$ cat config.mk
export PLATFORM = ihp-sg13g2
export DESIGN_NAME = split_route_two
export DESIGN_NICKNAME = d
export VERILOG_FILES = /design/src/rtl/split_route_two.sv
export SDC_FILE = /design/constraint.sdc
export NUM_CORES = 1
export LEC_CHECK = 0
export BUFFER_PORTS_ARGS = -buffer_cell sg13g2_buf_2
export CORE_MARGIN = 24
export CORE_UTILIZATION = 39
export CTS_CLUSTER_SIZE = 5
export DETAILED_ROUTE_END_ITERATION = 7
export HOLD_SLACK_MARGIN = 0.12
export PLACE_DENSITY = 0.68
export SLEW_MARGIN = 10
export SYNTH_ARGS = -nofsm -noshare
export SYNTH_HDL_FRONTEND = slang
export SYNTH_SLANG_ARGS = --single-unit
export TNS_END_PERCENT = 100
$ cat constraint.sdc
create_clock -name clk -period 2.9 [get_ports clk]
set_input_delay 0.435 -clock clk [delete_from_list [all_inputs] [get_ports clk]]
set_output_delay 0.435 -clock clk [all_outputs]
set_load 0.05 [all_outputs]
$ cat src/rtl/split_route_two.sv
// split_route_two: one-input, two-output router for 4-phase bundled-data words.
// The top bit of each word selects which of two per-output FIFOs it enters.
// Each output has its own handshake engine. A stalled consumer therefore holds
// up only the words addressed to it, plus any word waiting behind them at the
// shared input.
module split_route_two #(
    parameter int WIDTH = 33,
    parameter int DEPTH = 2,
    parameter int FL    = 1,
    parameter int CNT_W = 16
) (
    input  logic             clk,
    input  logic             rst_n,
    input  logic             in_req,
    output logic             in_ack,
    input  logic [WIDTH-1:0] in_data,
    output logic             out0_req,
    input  logic             out0_ack,
    output logic [WIDTH-1:0] out0_data,
    output logic             out1_req,
    input  logic             out1_ack,
    output logic [WIDTH-1:0] out1_data,
    output logic [CNT_W-1:0] count0,
    output logic [CNT_W-1:0] count1
);
    localparam int PW = $clog2(DEPTH);
    localparam int SW = $clog2(FL + 1);

    typedef enum logic {IN_IDLE, IN_ACK} in_state_t;
    typedef enum logic [1:0] {O_IDLE, O_SETUP, O_REQ, O_REL} out_state_t;

    in_state_t        in_state_q, in_state_d;
    logic             in_ack_q, in_ack_d;
    logic             dest;
    logic [1:0]       push;
    logic [1:0]       full;
    logic [1:0]       out_ack;
    logic [1:0]       out_req;
    logic [WIDTH-1:0] out_data  [2];
    logic [CNT_W-1:0] out_count [2];

    assign dest    = in_data[WIDTH-1];
    assign out_ack = {out1_ack, out0_ack};

    // Input handshake: accept a word when its FIFO has room, then wait for req to drop.
    always_comb begin
        // NOTE: every signal driven here gets a default first, so no path can leave
        // it unassigned and infer a latch.
        in_state_d = in_state_q;
        in_ack_d   = in_ack_q;
        push       = 2'b00;
        case (in_state_q)
            IN_IDLE: begin
                // The full flag is the pre-pop value; a pop this cycle frees its slot next cycle.
                if (in_req && !full[dest]) begin
                    push[dest] = 1'b1;
                    in_ack_d   = 1'b1;
                    in_state_d = IN_ACK;
                end
            end
            IN_ACK: begin
                if (!in_req) begin
                    in_ack_d   = 1'b0;
                    in_state_d = IN_IDLE;
                end
            end
            default: in_state_d = IN_IDLE;
        endcase
    end

    // Input state and acknowledge registers.
    always_ff @(posedge clk or negedge rst_n) begin
        // NOTE: state is updated with non-blocking assignments so every register
        // samples pre-edge values whatever order the blocks run in.
        if (!rst_n) begin
            in_state_q <= IN_IDLE;
            in_ack_q   <= 1'b0;
        end else begin
            in_state_q <= in_state_d;
            in_ack_q   <= in_ack_d;
        end
    end

    assign in_ack = in_ack_q;

    for (genvar g = 0; g < 2; g++) begin : g_out
        logic [WIDTH-1:0] mem [DEPTH];
        logic [PW-1:0]    wr_ptr;
        logic [PW-1:0]    rd_ptr;
        logic [PW:0]      occ;
        logic             empty;
        logic             pop;
        logic             done;
        out_state_t       state_q, state_d;
        logic [SW-1:0]    setup_q, setup_d;
        logic             req_q, req_d;
        logic [WIDTH-1:0] data_q;
        logic [CNT_W-1:0] count_q;

        assign full[g] = (occ == (PW+1)'(DEPTH));
        assign empty   = (occ == '0);

        // FIFO storage: written on push.
        always_ff @(posedge clk) begin
            // NOTE: the storage array has no reset; the cleared pointers and
            // occupancy already mark every entry as invalid.
            if (push[g]) begin
                mem[wr_ptr] <= in_data;
            end
        end

        // FIFO pointers and occupancy; push and pop together leave occupancy unchanged.
        always_ff @(posedge clk or negedge rst_n) begin
            if (!rst_n) begin
                wr_ptr <= '0;
                rd_ptr <= '0;
                occ    <= '0;
            end else begin
                if (push[g]) begin
                    wr_ptr <= wr_ptr + PW'(1);
                end
                if (pop) begin
                    rd_ptr <= rd_ptr + PW'(1);
                end
                case ({push[g], pop})
                    2'b10:   occ <= occ + (PW+1)'(1);
                    2'b01:   occ <= occ - (PW+1)'(1);
                    default: occ <= occ;
                endcase
            end
        end

        // Output handshake: load the head word, hold it for FL cycles, then run a 4-phase cycle.
        always_comb begin
            state_d = state_q;
            setup_d = setup_q;
            req_d   = req_q;
            pop     = 1'b0;
            done    = 1'b0;
            case (state_q)
                O_IDLE: begin
                    if (!empty) begin
                        pop     = 1'b1;
                        setup_d = SW'(FL);
                        state_d = O_SETUP;
                    end
                end
                O_SETUP: begin
                    // An ack arriving here is a protocol error and is ignored.
                    if (setup_q == SW'(1)) begin
                        setup_d = '0;
                        req_d   = 1'b1;
                        state_d = O_REQ;
                    end else begin
                        setup_d = setup_q - SW'(1);
                    end
                end
                O_REQ: begin
                    if (out_ack[g]) begin
                        req_d   = 1'b0;
                        state_d = O_REL;
                    end
                end
                O_REL: begin
                    if (!out_ack[g]) begin
                        done    = 1'b1;
                        state_d = O_IDLE;
                    end
                end
                default: state_d = O_IDLE;
            endcase
        end

        // Output state, request, held data and completed-transfer counter.
        always_ff @(posedge clk or negedge rst_n) begin
            if (!rst_n) begin
                state_q <= O_IDLE;
                setup_q <= '0;
                req_q   <= 1'b0;
                data_q  <= '0;
                count_q <= '0;
            end else begin
                state_q <= state_d;
                setup_q <= setup_d;
                req_q   <= req_d;
                if (pop) begin
                    data_q <= mem[rd_ptr];
                end
                if (done) begin
                    count_q <= count_q + CNT_W'(1);
                end
            end
        end

        assign out_req[g]   = req_q;
        assign out_data[g]  = data_q;
        assign out_count[g] = count_q;
    end

    assign out0_req  = out_req[0];
    assign out1_req  = out_req[1];
    assign out0_data = out_data[0];
    assign out1_data = out_data[1];
    assign count0    = out_count[0];
    assign count1    = out_count[1];

endmodule

$ cat ihp-sg13g2_excerpts/config.mk
# From ihp-sg13g2/config.mk (excerpt)
# A value set with ?= is a default, which the design's own settings replace.
export DONT_USE_CELLS += \
sg13g2_lgcp_1 \
sg13g2_sighold \
sg13g2_slgcp_1 \
sg13g2_dfrbp_2
export MIN_ROUTING_LAYER    ?= Metal2
export MAX_ROUTING_LAYER    ?= Metal5
$ cat ihp-sg13g2_excerpts/tech.lef
# From ihp-sg13g2/lef/sg13g2_tech.lef (excerpt)
LAYER Metal1
  TYPE ROUTING ;
  DIRECTION HORIZONTAL ;
  PITCH 0.42 ;
  WIDTH 0.16 ;
END Metal1
LAYER Metal2
  TYPE ROUTING ;
  DIRECTION VERTICAL ;
  PITCH 0.48 ;
  WIDTH 0.20 ;
END Metal2
LAYER Metal3
  TYPE ROUTING ;
  DIRECTION HORIZONTAL ;
  PITCH 0.42 ;
  WIDTH 0.20 ;
END Metal3
LAYER Metal4
  TYPE ROUTING ;
  DIRECTION VERTICAL ;
  PITCH 0.48 ;
  WIDTH 0.20 ;
END Metal4
LAYER Metal5
  TYPE ROUTING ;
  DIRECTION HORIZONTAL ;
  PITCH 0.42 ;
  WIDTH 0.20 ;
END Metal5
# From ihp-sg13g2/lef/sg13g2_stdcell.lef (excerpt)
SITE CoreSite
  CLASS CORE ;
  SIZE 0.48 BY 3.78 ;
END CoreSite
$ cat ihp-sg13g2_excerpts/setRC.tcl
# From ihp-sg13g2/setRC.tcl (excerpt)
# kohm/um and pF/um, for estimates until the routed wires are extracted.
set_layer_rc -layer Metal2 -resistance 2.53519E-03 -capacitance 1.69121E-04
set_layer_rc -layer Metal3 -resistance 1.54329E-03 -capacitance 1.82832E-04
set_layer_rc -layer Metal4 -resistance 6.31424E-04 -capacitance 1.66454E-04
set_layer_rc -layer Metal5 -resistance 6.84051E-04 -capacitance 8.57431E-05
set_wire_rc -signal -resistance 2.07259E-03 -capacitance 1.73072E-04
set_wire_rc -clock -resistance 2.48603E-03 -capacitance 1.44812E-04
$ cat ihp-sg13g2_excerpts/cells.lib
/* Excerpt of the cell library that the flow read, with its values unchanged. It holds, for a
   selection of cell families, the type with the most instances after synthesis of run 1. Some cells
   of the worst setup path after synthesis of run 1 are included. Some of that path's arcs have
   their delay table, with only the index points near the path's slews and loads. Of an arc's
   conditions, only those that set its delay on the path are kept. The other tables are samples, cut
   to their first index points. Other cells, attributes and tables are omitted. */
/* ihp-sg13g2/lib/sg13g2_stdcell_typ_1p20V_25C.lib */
library (sg13g2_stdcell_typ_1p20V_25C) {
  delay_model : table_lookup;
  capacitive_load_unit (1,pf);
  leakage_power_unit : "1pW";
  time_unit : "1ns";
  voltage_unit : "1V";
  input_threshold_pct_fall : 50;
  input_threshold_pct_rise : 50;
  nom_temperature : 25;
  nom_voltage : 1.2;
  output_threshold_pct_fall : 50;
  output_threshold_pct_rise : 50;
  slew_lower_threshold_pct_fall : 20;
  slew_lower_threshold_pct_rise : 20;
  slew_upper_threshold_pct_fall : 80;
  slew_upper_threshold_pct_rise : 80;
  operating_conditions (sg13g2_stdcell_typ_1p20V_25C) {
    process : 1;
    temperature : 25;
    voltage : 1.2;
  }
  lu_table_template (TIMING_DELAY_7x7ds1) {
    variable_1 : input_net_transition;
    variable_2 : total_output_net_capacitance;
  }
  power_lut_template (passive_POWER_7x1ds1) {
    variable_1 : input_transition_time;
  }
  cell (sg13g2_a21oi_1) {
    area : 9.072;
    cell_leakage_power : 114.477;
    pin (Y) {
      direction : "output";
      function : "!((A1*A2)+B1)";
    }
    pin (A1) {
      direction : "input";
      capacitance : 0.00301392;
    }
    pin (A2) {
      direction : "input";
      capacitance : 0.00304949;
    }
    pin (B1) {
      direction : "input";
      capacitance : 0.00287829;
    }
  }
  cell (sg13g2_buf_4) {
    area : 14.5152;
    pin (X) {
      direction : "output";
      function : "A";
      timing () {
        related_pin : "A";
        timing_sense : positive_unate;
        timing_type : combinational;
        cell_fall (TIMING_DELAY_7x7ds1) {
          index_1 ("0.0186, 0.0966");
          index_2 ("0.001, 0.0936");
          values ( \
            "0.0624446, 0.126646", \
            "0.0998451, 0.165055" \
          );
        }
      }
    }
    pin (A) {
      direction : "input";
      capacitance : 0.00370215;
    }
  }
  cell (sg13g2_dfrbpq_1) {
    area : 48.9888;
    cell_leakage_power : 510.516;
    pin (Q) {
      direction : "output";
      function : "IQ";
    }
    pin (CLK) {
      direction : "input";
      capacitance : 0.00276968;
      internal_power () {
        rise_power (passive_POWER_7x1ds1) {
          index_1 ("0.0186, 0.0966, 0.174");
          values ( \
            "0.0110468, 0.0106605, 0.0106869" \
          );
        }
      }
    }
    pin (D) {
      direction : "input";
      capacitance : 0.00141962;
    }
    pin (RESET_B) {
      direction : "input";
      capacitance : 0.00508666;
    }
    ff (IQ,IQN) {
      clear : "RESET_B'";
      clocked_on : "CLK";
      next_state : "D";
    }
  }
  cell (sg13g2_mux2_1) {
    area : 18.144;
    cell_leakage_power : 246.339;
    pin (X) {
      direction : "output";
      function : "(!S*A0)+(S*A1)";
    }
    pin (A0) {
      direction : "input";
      capacitance : 0.00278055;
    }
    pin (A1) {
      direction : "input";
      capacitance : 0.00288461;
    }
    pin (S) {
      direction : "input";
      capacitance : 0.00505031;
    }
  }
  cell (sg13g2_nand3b_1) {
    area : 12.7008;
    pin (Y) {
      direction : "output";
      function : "!(!A_N*B*C)";
      timing () {
        related_pin : "A_N";
        timing_sense : positive_unate;
        timing_type : combinational;
        cell_fall (TIMING_DELAY_7x7ds1) {
          index_1 ("0.0186, 0.0966, 0.174");
          index_2 ("0.001, 0.0234, 0.039");
          values ( \
            "0.0761481, 0.214057, 0.307378", \
            "0.107709, 0.245637, 0.339225", \
            "0.127132, 0.265134, 0.35891" \
          );
        }
      }
    }
    pin (A_N) {
      direction : "input";
      capacitance : 0.00222256;
    }
    pin (B) {
      direction : "input";
      capacitance : 0.00297309;
    }
    pin (C) {
      direction : "input";
      capacitance : 0.00298984;
    }
  }
  cell (sg13g2_nand4_1) {
    area : 10.8864;
    pin (Y) {
      direction : "output";
      function : "!(A*B*C*D)";
      timing () {
        related_pin : "D";
        timing_sense : negative_unate;
        timing_type : combinational;
        cell_fall (TIMING_DELAY_7x7ds1) {
          index_1 ("0.174, 0.3294");
          index_2 ("0.001, 0.0234");
          values ( \
            "0.1265, 0.313436", \
            "0.15249, 0.354015" \
          );
        }
      }
    }
    pin (A) {
      direction : "input";
      capacitance : 0.00287103;
    }
    pin (B) {
      direction : "input";
      capacitance : 0.00301034;
    }
    pin (C) {
      direction : "input";
      capacitance : 0.00302907;
    }
    pin (D) {
      direction : "input";
      capacitance : 0.00299934;
    }
  }
  cell (sg13g2_nor2b_1) {
    area : 9.072;
    cell_leakage_power : 130.258;
    pin (Y) {
      direction : "output";
      function : "!(A+!B_N)";
    }
    pin (A) {
      direction : "input";
      capacitance : 0.00292348;
    }
    pin (B_N) {
      direction : "input";
      capacitance : 0.00226593;
    }
  }
  cell (sg13g2_nor4_2) {
    area : 21.7728;
    pin (Y) {
      direction : "output";
      function : "!(A+B+C+D)";
      timing () {
        related_pin : "A";
        timing_sense : negative_unate;
        timing_type : combinational;
        cell_rise (TIMING_DELAY_7x7ds1) {
          index_1 ("0.0186, 0.0966, 0.174");
          index_2 ("0.001, 0.0468");
          values ( \
            "0.111204, 0.386114", \
            "0.13666, 0.41212", \
            "0.153314, 0.431654" \
          );
        }
      }
    }
    pin (A) {
      direction : "input";
      capacitance : 0.00575888;
    }
    pin (B) {
      direction : "input";
      capacitance : 0.00571716;
    }
    pin (C) {
      direction : "input";
      capacitance : 0.00567206;
    }
    pin (D) {
      direction : "input";
      capacitance : 0.00553397;
    }
  }
  cell (sg13g2_xnor2_1) {
    area : 14.5152;
    pin (Y) {
      direction : "output";
      function : "!(A^B)";
      timing () {
        related_pin : "B";
        timing_sense : positive_unate;
        timing_type : combinational;
        when : "A";
        cell_fall (TIMING_DELAY_7x7ds1) {
          index_1 ("0.0966, 0.174, 0.3294");
          index_2 ("0.001, 0.0234, 0.039");
          values ( \
            "0.103958, 0.197621, 0.261463", \
            "0.124748, 0.219568, 0.283388", \
            "0.154555, 0.252014, 0.315671" \
          );
        }
      }
    }
    pin (A) {
      direction : "input";
      capacitance : 0.00562179;
    }
    pin (B) {
      direction : "input";
      capacitance : 0.00508831;
    }
  }
}
-- After elaboration in Yosys (flattened, before gate mapping)
Memory sizes are Yosys's and may differ from the RTL's. A register that Yosys moved wholly into a read port is not among the register bits.
Cells that the tools add are included.
- flip-flop bits (word level): 50
- RAM bits: 132
- input bits: 38
- logic and storage cells: 125
- memories: 2
- memory list (memory ; depth ; width ; rd ports ; clocked after memory_dff ; write ports ; line ; text):
    g_out[0].mem ; 2 ; 33 ; 1 ; 1 ; 1 ; 87 ; logic [WIDTH-1:0] mem [DEPTH];
    g_out[1].mem ; 2 ; 33 ; 1 ; 1 ; 1 ; 87 ;
- add/subtract/negate cells: 12
- $lt $le $gt $ge: 2
- equal/unequal tests: 22
- multiplexer cells: 48
- bitwise operators: 1
- reductions and logical operators: 22
- operator list (kind ; number):
    adder 16 x 1 -> 16 bit (second input constant) ; 2
    2-to-1 mux 1 bit ; 27
    2-to-1 mux 2 bit ; 10
    inequality test 2 bit (second input constant) ; 10
    == test 2 bit (second input constant) ; 8
    case mux 2 bit (4 select lines) ; 2
    case mux 1 bit (2 select lines) ; 6
    nonzero test 2 bit ; 6
    == test 2 x 1 -> 1 bit (second input constant) ; 4
    logical NOT 2 bit ; 4
    case mux 2 bit (2 select lines) ; 2
    AND reduction 4 bit ; 2
    AND reduction 2 bit ; 3
    AND reduction 3 bit ; 2
    adder 1 bit (second input constant) ; 4
    adder 2 x 1 -> 2 bit (second input constant) ; 2
    subtractor 2 x 1 -> 2 bit (second input constant) ; 2
    logical NOT 1 bit ; 3
    logical AND 1 bit ; 2
    < comparator 1 x 2 -> 1 bit (second input constant) ; 1
    subtractor 1 bit (second input constant) ; 2
    demux 1 bit (select 1 bit) ; 1
    >= comparator 1 bit (second input constant) ; 1
    inverter 1 bit ; 1

-- Depth between registers and ports, before layout
Gate-level depths: netlist of run 1.
- word-level depth: 9
- mapped depth: 6
- mapped depth without buffers: 4

-- Worst setup path before layout of run 1
OpenSTA, ideal clock, no wires.
- path kind: input port to flip-flop
- start: input port out1_ack
- end: register g_out[1].count_q[10] (netlist: count1[10])
- setup time: 0.130 ns
- arrival: 1.207 ns
- data required time: 2.770 ns
- slack: 1.563 ns
- cell stages on the path: 5
- buffers on the path: 1
- cell sequence: nand3b_1 > buf_4 > nor4_2 > nand4_1 > xnor2_1
- cells in the longest elaborated chain, start to end: 2
- RTL lines (item ; line ; text):
    from (decl) ; 21 ; input logic out1_ack,
    2-to-1 mux 1 bit ; 165 ; if (!out_ack[g]) begin
    2-to-1 mux 1 bit ; 140 ; case (state_q)
    to (signal assigned) ; 190 ; count_q <= count_q + CNT_W'(1);
    to (decl) ; 98 ; logic [CNT_W-1:0] count_q;
Every way passes these cells.
A chain may end at the register's enable or synchronous reset.

-- Worst setup path after layout of run 1
- start: register g_out[0].occ[1]
- end: memory g_out[0].mem[0][18]
- cells in the longest elaborated chain, start to end: 9
- RTL lines (item ; line ; text):
    from (decl) ; 90 ; logic [PW:0] occ;
    from (signal assigned) ; 126 ; 2'b10: occ <= occ + (PW+1)'(1);
    from (signal assigned) ; 127 ; 2'b01: occ <= occ - (PW+1)'(1);
    == test 2 bit ; 100 ; assign full[g] = (occ == (PW+1)'(DEPTH));
    2-to-1 mux 1 bit (implied by the code) (2 in series) ; 55 ; if (in_req && !full[dest]) begin
    logical NOT 1 bit ; 55 ;
    logical AND 1 bit ; 55 ;
    2-to-1 mux 2 bit ; 55 ;
    2-to-1 mux 2 bit ; 52 ; case (in_state_q)
    2-to-1 mux 1 bit ; 107 ; if (push[g]) begin
    2-to-1 mux 1 bit (implied by the code) ; 108 ; mem[wr_ptr] <= in_data;
    to (decl) ; 87 ;
Every way passes these cells. The select of a mux whose other input is x is not followed.

-- Cells and area after synthesis of run 1, for the excerpt's cell types
- instances and area (cell type ; number ; area (µm²)):
    dfrbpq_1 ; 248 ; 12149.2
    mux2_1 ; 129 ; 2340.6
    a21oi_1 ; 105 ; 952.6
    nor2b_1 ; 75 ; 680.4
    xnor2_1 ; 30 ; 435.5
    buf_4 ; 10 ; 145.2
    nand4_1 ; 6 ; 65.3
    nand3b_1 ; 3 ; 38.1
    nor4_2 ; 2 ; 43.5
    other types (19) ; 232 ; 2041.2
    all cells ; 840 ; 18891.5

-- Worst setup path after synthesis of run 1, arc by arc
OpenSTA, ideal clock, no wires.
- path kind: input port to flip-flop
- arrival at the input port: 0.4350 ns
- arcs (cell type ; pins ; edge in and out ; input transition (ns) ; fanout ; output load (pF) ; cell delay (ns) ; arrival at the output (ns)):
    nand3b_1 ; A_N to Y ; fall to fall ; 0.0000 ; 1 ; 0.0036 ; 0.0843 ; 0.5193
    buf_4 ; A to X ; fall to fall ; 0.0630 ; 6 ; 0.0223 ; 0.0986 ; 0.6179
    nor4_2 ; A to Y ; fall to rise ; 0.0333 ; 9 ; 0.0299 ; 0.2896 ; 0.9075
    nand4_1 ; D to Y ; rise to fall ; 0.3113 ; 1 ; 0.0051 ; 0.1858 ; 1.0933
    xnor2_1 ; B to Y ; fall to fall ; 0.1248 ; 1 ; 0.0014 ; 0.1133 ; 1.2066
- arrival: 1.2066 ns
- data required time: 2.7699 ns
- slack: 1.5633 ns

==> flow_summary.ini, run 1 <==
[status]
status = finished, final reports clean

[detailed_routing]
maxUsedRoutingLayer = Metal4
drt-metal2-wl_um = 16700
ant_nets = 0
drt_iter0_drc = 223
drt-pass1-iter-count = 4
wirelength_um = 33600
drc = 0
wl_metal3_um = 16800
vias_per_cell = 5.50
wl_metal4_um = 105
num_vias = 6630
avgRoutedWirePerCell_um = 27.9

[timing]
worst_slew_pin_slew_ps = 524
max_freq_mhz = 582
period_share_pct = 59.3
setup_ws_ps = 1180
holdWs_ps = 271
drv_slew = 0
setup_viol = 0
rsz0062_at_grt = no
final_hold_viol_count = 0
layout_min_cycle_time_ps = 1720
fin_tns_setup_ps = 0
slew_headroom_pct = 79.1
fin_skew_ps = 6.72
drv_fanout = 0

[layout]
post-route-util_pct = 50.5
nets = 1239
area_growth_pct = 26.6
drive_above_1_share_pct = 17.9
antenna_cells = 0
final_area_mm2 = 0.0239

[logic_synthesis]
yosysWarnings = 1
syn_avg_cell_area_um2 = 22.5
synth_commonest_cells = 248 x dfrbpq_1, 129 x mux2_1, 105 x a21oi_1, 75 x nor2b_1, 51 x nand2_1
synth.area.mux_share_pct = 12.4
synthMostInstantiatedCell = dfrbpq_1
ys_ff_latch = 248
synthXorXnorAreaFrac_pct = 3.30
synthSimpleGateAreaFrac_pct = 9.65
synth.largest_area_cell = dfrbpq_1
synth_compound_area_share_pct = 7.15
ys_types = 28
syn_inst = 840
synth_comb_area_leader = multiplexers
ys.flop_type = dfrbpq_1
synthTopCellsByArea = dfrbpq_1 64%, mux2_1 12%, a21oi_1 5.0%
yosysSeqAreaShare_pct = 64.3
synth_top_area_share_pct = 64.3
syn_area_mm2 = 0.0189

[flow_run]
maxCapViolCount = 0

[cts]
numCtsBuffers = 59
clockBufferDepth = 3
path_clk_slew_ps = 20
postCtsResizedCells = 0
postCtsHoldBufs = 0
insertion_delay_ps = 320
cts_root_buffer = buf_8
h-tree-depth = 3
clock-sinks = 248
cts_setup_buffers = 0
cts_tree = built

[setup_path]
cp_max_fo = 8
rr_worst_depth = 6
worstSetupPathType = reg -> reg
start_kind = register
r2r-end = g_out[0].mem[0][18]
endpoint_kind = register
reg2reg_slack_ps = 1180
startpoint = g_out[0].occ[1]
r2r_start = g_out[0].occ[1]
worstPathRequired_ps = 3100
arrival_ps = 1920

[grt]
grt_overflow = 0
grt_first_pass_wirelength_um = 51700
grt_usage_pct = 6.17
grt_pass1_vias = 7246
antenna_found_initial = 0
grt_max_degree = 9

[floorplanning]
initial_utilization_pct = 39.9
fp.dieW_um = 268
dieHeight_um = 268
tapCellCount = 0
coreArea_mm2 = 0.0474
dieArea_mm2 = 0.0719
core.rowCount = 57
pin_count = 139

[placement]
port_buffers = 138
dp_hpwl_um = 26000
gp_congestion = 0.529
pre_cts_ws_ps = 843
placed_area_mm2 = 0.0212

[min_path]
hp-class = reg -> reg
worstHoldPathCells = 1
min_from = g_out[0].mem[0][32]
worstHoldEndpoint = g_out[0].mem[0][32]

[power_and_ir_drop]
powerDensity_mw_per_mm2 = 615
peakVddDrop_mv = 9.01
p_leak_nw = 1650
## state kept, by name, summed over array words and instances (netlist names)
name,count
g_out.mem,132
out0_data,33
out1_data,33
count0,16
count1,16
g_out.occ,4
g_out.state_q,4
g_out.rd_ptr,2
g_out.setup_q,2
g_out.wr_ptr,2
in_ack,1
in_state_q,1
out0_req,1
out1_req,1
## where the power goes
part           internal, mW  total (mW)  switching (mW)
logic                  1.36        3.28            1.92
registers              6.68        7.22           0.547
clock network          3.01        4.20            1.19
## how the worst max path moves through the flow
stage	endpoint	cells after the start
CTS	g_out[0].mem[0][1]	6
detailed placement	g_out[0].mem[0][18]	7
floorplan	count1[10]	5
global placement	g_out[0].mem[0][15]	7
finish	g_out[0].mem[0][18]	6
global route	g_out[0].mem[0][1]	6
## cells by family after synthesis
family,after synthesis
mux,129
buf+inv,59
compound gates,148
simple gates,212
other cells,1
flops,248
xor+xnor,43
## metal layers
layer	track usage, %	up-vias
Metal4	0	0
Metal1	-	3665
Metal3	11.2	14
Metal2	13.7	2951
Metal5	0	-
## per-stage QoR
stage / power [mW] / cells
6_report: 14.7 / 1206
5_1_grt: 15.4 / 1206
4_1_cts: 14.8 / 1206
3_5_place_dp: 10.6 / 1140
3_3_place_gp: 10.5 / 1140
2_1_floorplan: 9.55 / 971
## final cells by class
cell class	instances	area, um2
sequential	248	12100
timing repair buffer	221	1880
inverter	7	38.1
tie	132	958
fill	2572	23400
multi-input combinational	532	6140
clock inverter	1	7.26
clock buffer	65	2750
## critical path, stage by stage, from the launching register on
cell and delay [ps]:
dfrbpq_1 210, nor2b_1 90, nor3_1 270, nor2b_1 460, buf_2 220, buf_2 160
mux2_1 180
## cell usage in the layout (no fill, tap or decap)
cell        n
a21o_1      2
o21ai_1    41
or4_1       1
tiehi     132
nor2b_1    75
nor4_2      2
nand2b_1    4
and4_1      2
and3_1      1
xor2_1     13
buf_16     56
buf_8       9
buf_1      74
xnor2_1    30
nor2b_2     1
nand3_1     9
mux2_1    129
inv_2       1
nand4_1     6
a21oi_1   105
nor3_1      6
and2_1      6
nand2_1    51
dfrbpq_1  248
nand3b_1    3
or2_1       2
nor2_1     43
buf_4       1
inv_1       7
buf_2     146
Note: power is estimated with default switching activity, not from simulation.
==> run 2, diff against run 1 <==
- ABC_AREA: not set -> 1
- clock period: 2.9 -> 1.6 ns (I/O delays scaled with it)
==> run 2 against run 1 <==
  * Synthesized area up 0.80%
  * Critical endpoint is now g_out[0].mem[0][8]
  * Final cell count grew 23%
  * Register-to-register slack lost 1000 ps
  * Critical path depth rose by 7
  * Core utilization grew 2.5 points
  * Setup slack got worse by 1100 ps
==> flow_summary.ini, run 2 <==
[cts]
h-tree-depth = 3
numCtsBuffers = 59
path_clk_slew_ps = 20
clock-sinks = 248
cts_tree = built
insertion_delay_ps = 320
clockBufferDepth = 3
cts_root_buffer = buf_8

[detailed_routing]
vias_per_cell = 5.24
num_vias = 7744
wl_metal4_um = 350
drc = 0
wl_metal3_um = 16000
drt_iter0_drc = 270
drt-metal2-wl_um = 18800
ant_nets = 0
wirelength_um = 35100
avgRoutedWirePerCell_um = 23.7
drt-pass1-iter-count = 5

[layout]
area_growth_pct = 32.5
drive_above_1_share_pct = 17.2
largest_register_ffs = 132
antenna_cells = 0
largest_register = g_out.mem
layout_common_cells = 248 x dfrbpq_1, 170 x o21ai_1, 160 x buf_2
nets = 1512
stdcell_count = 1479
post-route-util_pct = 53.0
final_common_cell = dfrbpq_1
n_fill_cell = 2563

[logic_synthesis]
syn_avg_cell_area_um2 = 18.3
yosysWarnings = 1
syn_area_mm2 = 0.0190
ys_ff_latch = 248
ys.flop_type = dfrbpq_1
synthMostInstantiatedCell = dfrbpq_1
synth_commonest_cells = 248 x dfrbpq_1, 170 x o21ai_1, 144 x nand2_1, 105 x inv_1, 89 x nor2_1
ys_types = 28
synth_top_area_share_pct = 63.8
synthTopCellsByArea = dfrbpq_1 64%, o21ai_1 8.1%, nand2_1 5.5%
yosysSeqAreaShare_pct = 63.8
syn_inst = 1043
synth.largest_area_cell = dfrbpq_1

[power_and_ir_drop]
powerDensity_mw_per_mm2 = 1090
p_leak_nw = 1590
peakVddDrop_mv = 19.8
p_total_mw = 27.5

[grt]
metal3_usage_pct = 10.7
grt_overflow = 0
grt_first_pass_wirelength_um = 54800
grt_pass1_vias = 8274
grtUsagemetal2_pct = 15.0
grt_usage_pct = 6.38
antenna_found_initial = 0
grt_max_degree = 9
use_metal4_pct = 0.178
busiest_layer = Metal2

[floorplanning]
dieArea_mm2 = 0.0723
pin_count = 139
tapCellCount = 0
core.rowCount = 57
initial_utilization_pct = 40.0
fp.dieW_um = 269
dieHeight_um = 269
coreArea_mm2 = 0.0476

[timing]
period_share_pct = 93.6
final_hold_viol_count = 0
max_freq_mhz = 668
drv_fanout = 0
slew_headroom_pct = 89.9
rsz0062_at_grt = no
fin_tns_setup_ps = 0
setup_viol = 0
drv_slew = 0
layout_min_cycle_time_ps = 1500
worst_slew_pin_slew_ps = 253
fin_skew_ps = 8.01

[setup_path]
worstPathRequired_ps = 1790
start_kind = input pin
endpoint_kind = register
r2r_start = g_out[1].occ[0]
arrival_ps = 1690
rr_worst_depth = 13
cp_max_fo = 8
worstSetupPathType = in -> reg
startpoint = in_req

[min_path]
worstHoldPathCells = 3
min_from = out1_ack
hp-class = in -> reg

[placement]
port_buffers = 138
place_inst = 1378
dp_hpwl_um = 26600
gp_congestion = 0.525

[flow_run]
maxCapViolCount = 0

[status]
status = finished, final reports clean
## run 2: report_power, final
part	switching [mW]	total, mW	internal, mW
registers	0.942	13.2	12.2
clock network	2.20	7.65	5.45
logic	4.18	6.73	2.55
total	7.32	27.5	20.2
## run 2: timing repair
action,4_1_cts,5_1_grt
resized for setup,0,5
hold buffers,33,0
hold endpoints to repair,49,0
setup buffers,0,2
endpoints found under the setup margin,0,57
## run 2: stage by stage
stage                     setup slack, ps  hold slack [ps]  area (um2)
final                                 103              159       25200
after global routing                 4.84              136       25200
after CTS                            7.16              135       25200
after detailed placement            -7.19              268       21900
after global placement               35.4              267       21900
after floorplan                      18.4              256       20000
## run 2: kinds of logic after synthesis
group           synth area share [%]
simple gates                    13.2
compound gates                  12.0
flops                           63.8
buf+inv                         5.55
mux                             3.24
xor+xnor                        2.13
other cells                   0.0381
## run 2: path summary, 6_finish.rpt
path / to / slack, ps
max in group asynchronous: out0_data[30] / 940
max reg2reg: g_out[0].mem[0][8] / 150
min in group asynchronous: in_ack / 250
min reg2reg: g_out[0].mem[1][32] / 270
min: count1[1] / 160
max: g_out[0].mem[0][8] / 100
## run 2: worst max-delay path, stage by stage
cell and delay (ps):
dlygate4sd3_1 360, buf_2 90, nand2_1 50, a21oi_1 80
nor2b_1 110, inv_1 60, nor2_1 120, inv_2 90
nor2_2 90, buf_4 140, buf_2 130, nand2_1 70
o21ai_1 50
## run 2: per-layer routing
| layer | part of all wire [%] | vias to the layer above |
|---|---|---|
| Metal2 | 53 | 3387 |
| Metal1 | - | 4319 |
| Metal5 | 0 | - |
| Metal3 | 46 | 38 |
| Metal4 | 1.0 | 0 |
## run 2: final cells by class
cell class                      instances  area [um2]  share of cell area (%)
Sequential cell                       248       12100                    48.2
Multi-Input combinational cell        630        5840                    23.1
Timing Repair Buffer                  296        2910                    11.5
Clock buffer                           65        2750                    10.9
Tie cell                              132         958                    3.80
Inverter                              107         610                    2.42
Clock inverter                          1        7.26                  0.0288
==> run 3, diff against run 2 <==
- RECOVER_POWER: not set -> 50
==> run 3 against run 2 <==
  * Design area down 0.87%
  * Power decreased by 0.93%
  * Largest cell class unchanged
  * Critical path depth did not move
==> flow_summary.ini, run 3 (synthesis results as in run 2) <==
[detailed_routing]
ant_nets = 0
wl_metal3_um = 16000
avgRoutedWirePerCell_um = 23.7
drt-metal2-wl_um = 18800
wirelength_um = 35000
wl_metal4_um = 331
num_vias = 7725
drt-pass1-iter-count = 4
drt_iter0_drc = 249
vias_per_cell = 5.22
drc = 0

[placement]
gp_congestion = 0.525
dp_hpwl_um = 26600
port_buffers = 138
pre_cts_ws_ps = -7.19

[cts]
insertion_delay_ps = 320
clock-sinks = 248
cts_root_buffer = buf_8
numCtsBuffers = 59
h-tree-depth = 3
path_clk_slew_ps = 20
clockBufferDepth = 3
cts_tree = built

[setup_path]
endpoint_kind = register
slowest_delay_ps = 360
critical_path_buf_inv_count = 6
worstPathRequired_ps = 1790
worstSetupPathType = in -> reg
critical-path-top-delay-family = buffers and inverters
cp_max_fo = 8
crit_chain = dlygate4sd3_1 > buf_2 > nand2_1 > a21oi_1 > nor2b_1 > inv_1 > nor2_1 > inv_2 > nor2_2 > buf_4 > buf_2 > nand2_1 > o21ai_1
arrival_ps = 1690
start_kind = input pin
slowest_stage = dlygate4sd3_1

[min_path]
hp-class = in -> reg

[power_and_ir_drop]
peakVddDrop_mv = 20.7
p_leak_nw = 1590
clkPwrFrac_pct = 28.0
power_frac_comb_pct = 23.8
swShare_pct = 26.7
seqPwrFrac_pct = 48.2
p_sw_mw = 7.29
p_int_mw = 20.0
powerDensity_mw_per_mm2 = 1090

[flow_run]
maxCapViolCount = 0

[floorplanning]
tapCellCount = 0
dieHeight_um = 269
fp.dieW_um = 269
initial_utilization_pct = 40.0
dieArea_mm2 = 0.0723
coreArea_mm2 = 0.0476
core.rowCount = 57
pin_count = 139

[timing]
holdWs_ps = 158
drv_slew = 0
worst_slew_pin_slew_ps = 272
rsz0062_at_grt = no
max_freq_mhz = 665
slew_headroom_pct = 89.1
fin_skew_ps = 7.44
layout_min_cycle_time_ps = 1500
setup_viol = 0
final_hold_viol_count = 0
period_share_pct = 94.0
setup_ws_ps = 96.8
drv_fanout = 0

[grt]
grt_overflow = 0
grt_max_degree = 9
grt_first_pass_wirelength_um = 54800
antenna_found_initial = 0
grt_usage_pct = 6.38
grt_pass1_vias = 8274

[layout]
largest_register = g_out.mem
largest_register_ffs = 132
final_common_cell = dfrbpq_1
drive_above_1_share_pct = 10.3
nets = 1512
antenna_cells = 0
layout_common_cells = 248 x dfrbpq_1, 189 x buf_1, 170 x o21ai_1
area_growth_pct = 31.3

[status]
status = finished, final reports clean
[run 3: cell count changes in the layout (fill, tap and decap cells not counted)]
cell,change
buf_4,-1
buf_8,-2
buf_1,+102
buf_2,-99
[run 3: metal layers]
metal / vias up / GRT usage [%] / share of wire (%)
Metal1: 4314 / - / -
Metal2: 3375 / 15.0 / 54
Metal3: 36 / 10.7 / 46
Metal4: 0 / 0.178 / 0.94
Metal5: - / 0 / 0
[run 3: final timing paths]
kind	depth (start not counted)	endpoint	slack, ps	start
setup / recovery	13	g_out[0].mem[0][8]	100	in_req
hold / removal	3	count1[1]	160	out1_ack
setup reg to reg	13	g_out[0].mem[0][8]	150	g_out[1].occ[0]
hold reg to reg	1	g_out[0].mem[1][32]	270	g_out[0].mem[1][32]
max in group asynchronous	4	count1[11]	630	rst_n
min in group asynchronous	2	g_out[0].state_q[0]	450	rst_n
[run 3: area by class of cell]
type | instances | area [um2]
Multi-Input combinational cell | 630 | 5840
Sequential cell | 248 | 12100
Clock buffer | 65 | 2750
Tie cell | 132 | 958
Fill cell | 2614 | 22600
Timing Repair Buffer | 296 | 2690
Inverter | 107 | 610
Clock inverter | 1 | 7.26
[run 3: power by group through the flow]
stage          Sequential, mW  Clock (mW)  Combinational, mW
2_1_floorplan            14.5           0               3.24
3_3_place_gp             13.2           0               6.64
3_5_place_dp             13.2           0               6.73
4_1_cts                  13.2        7.72               6.84
5_1_grt                  13.4        7.99               7.20
6_report                 13.1        7.65               6.49
[run 3: worst min-delay path: cells and delay by family]
family                 cells  cell delay, ps
buffers and inverters      1              70
AND/OR/NAND/NOR            1              70
XOR/XNOR                   1              60
[run 3: what timing repair did]
item,CTS,global route
setup buffers,0,2
resized for setup,0,5
endpoints found under the hold margin,49,0
hold buffers,33,0
setup endpoints to repair,0,57
[run 3: stage by stage]
step           cell area, um2  TNS [ps]  total power [mW]  cells  util, %
4_1_cts                 25200         0              27.8   1477     53.0
5_1_grt                 25000         0              28.6   1479     52.6
2_1_floorplan           20000         0              17.8   1174        -
3_3_place_gp            21900         0              19.8   1378     46.0
6_report                25000         0              27.3   1479     52.6
3_5_place_dp            21900     -20.5              20.0   1378     46.0
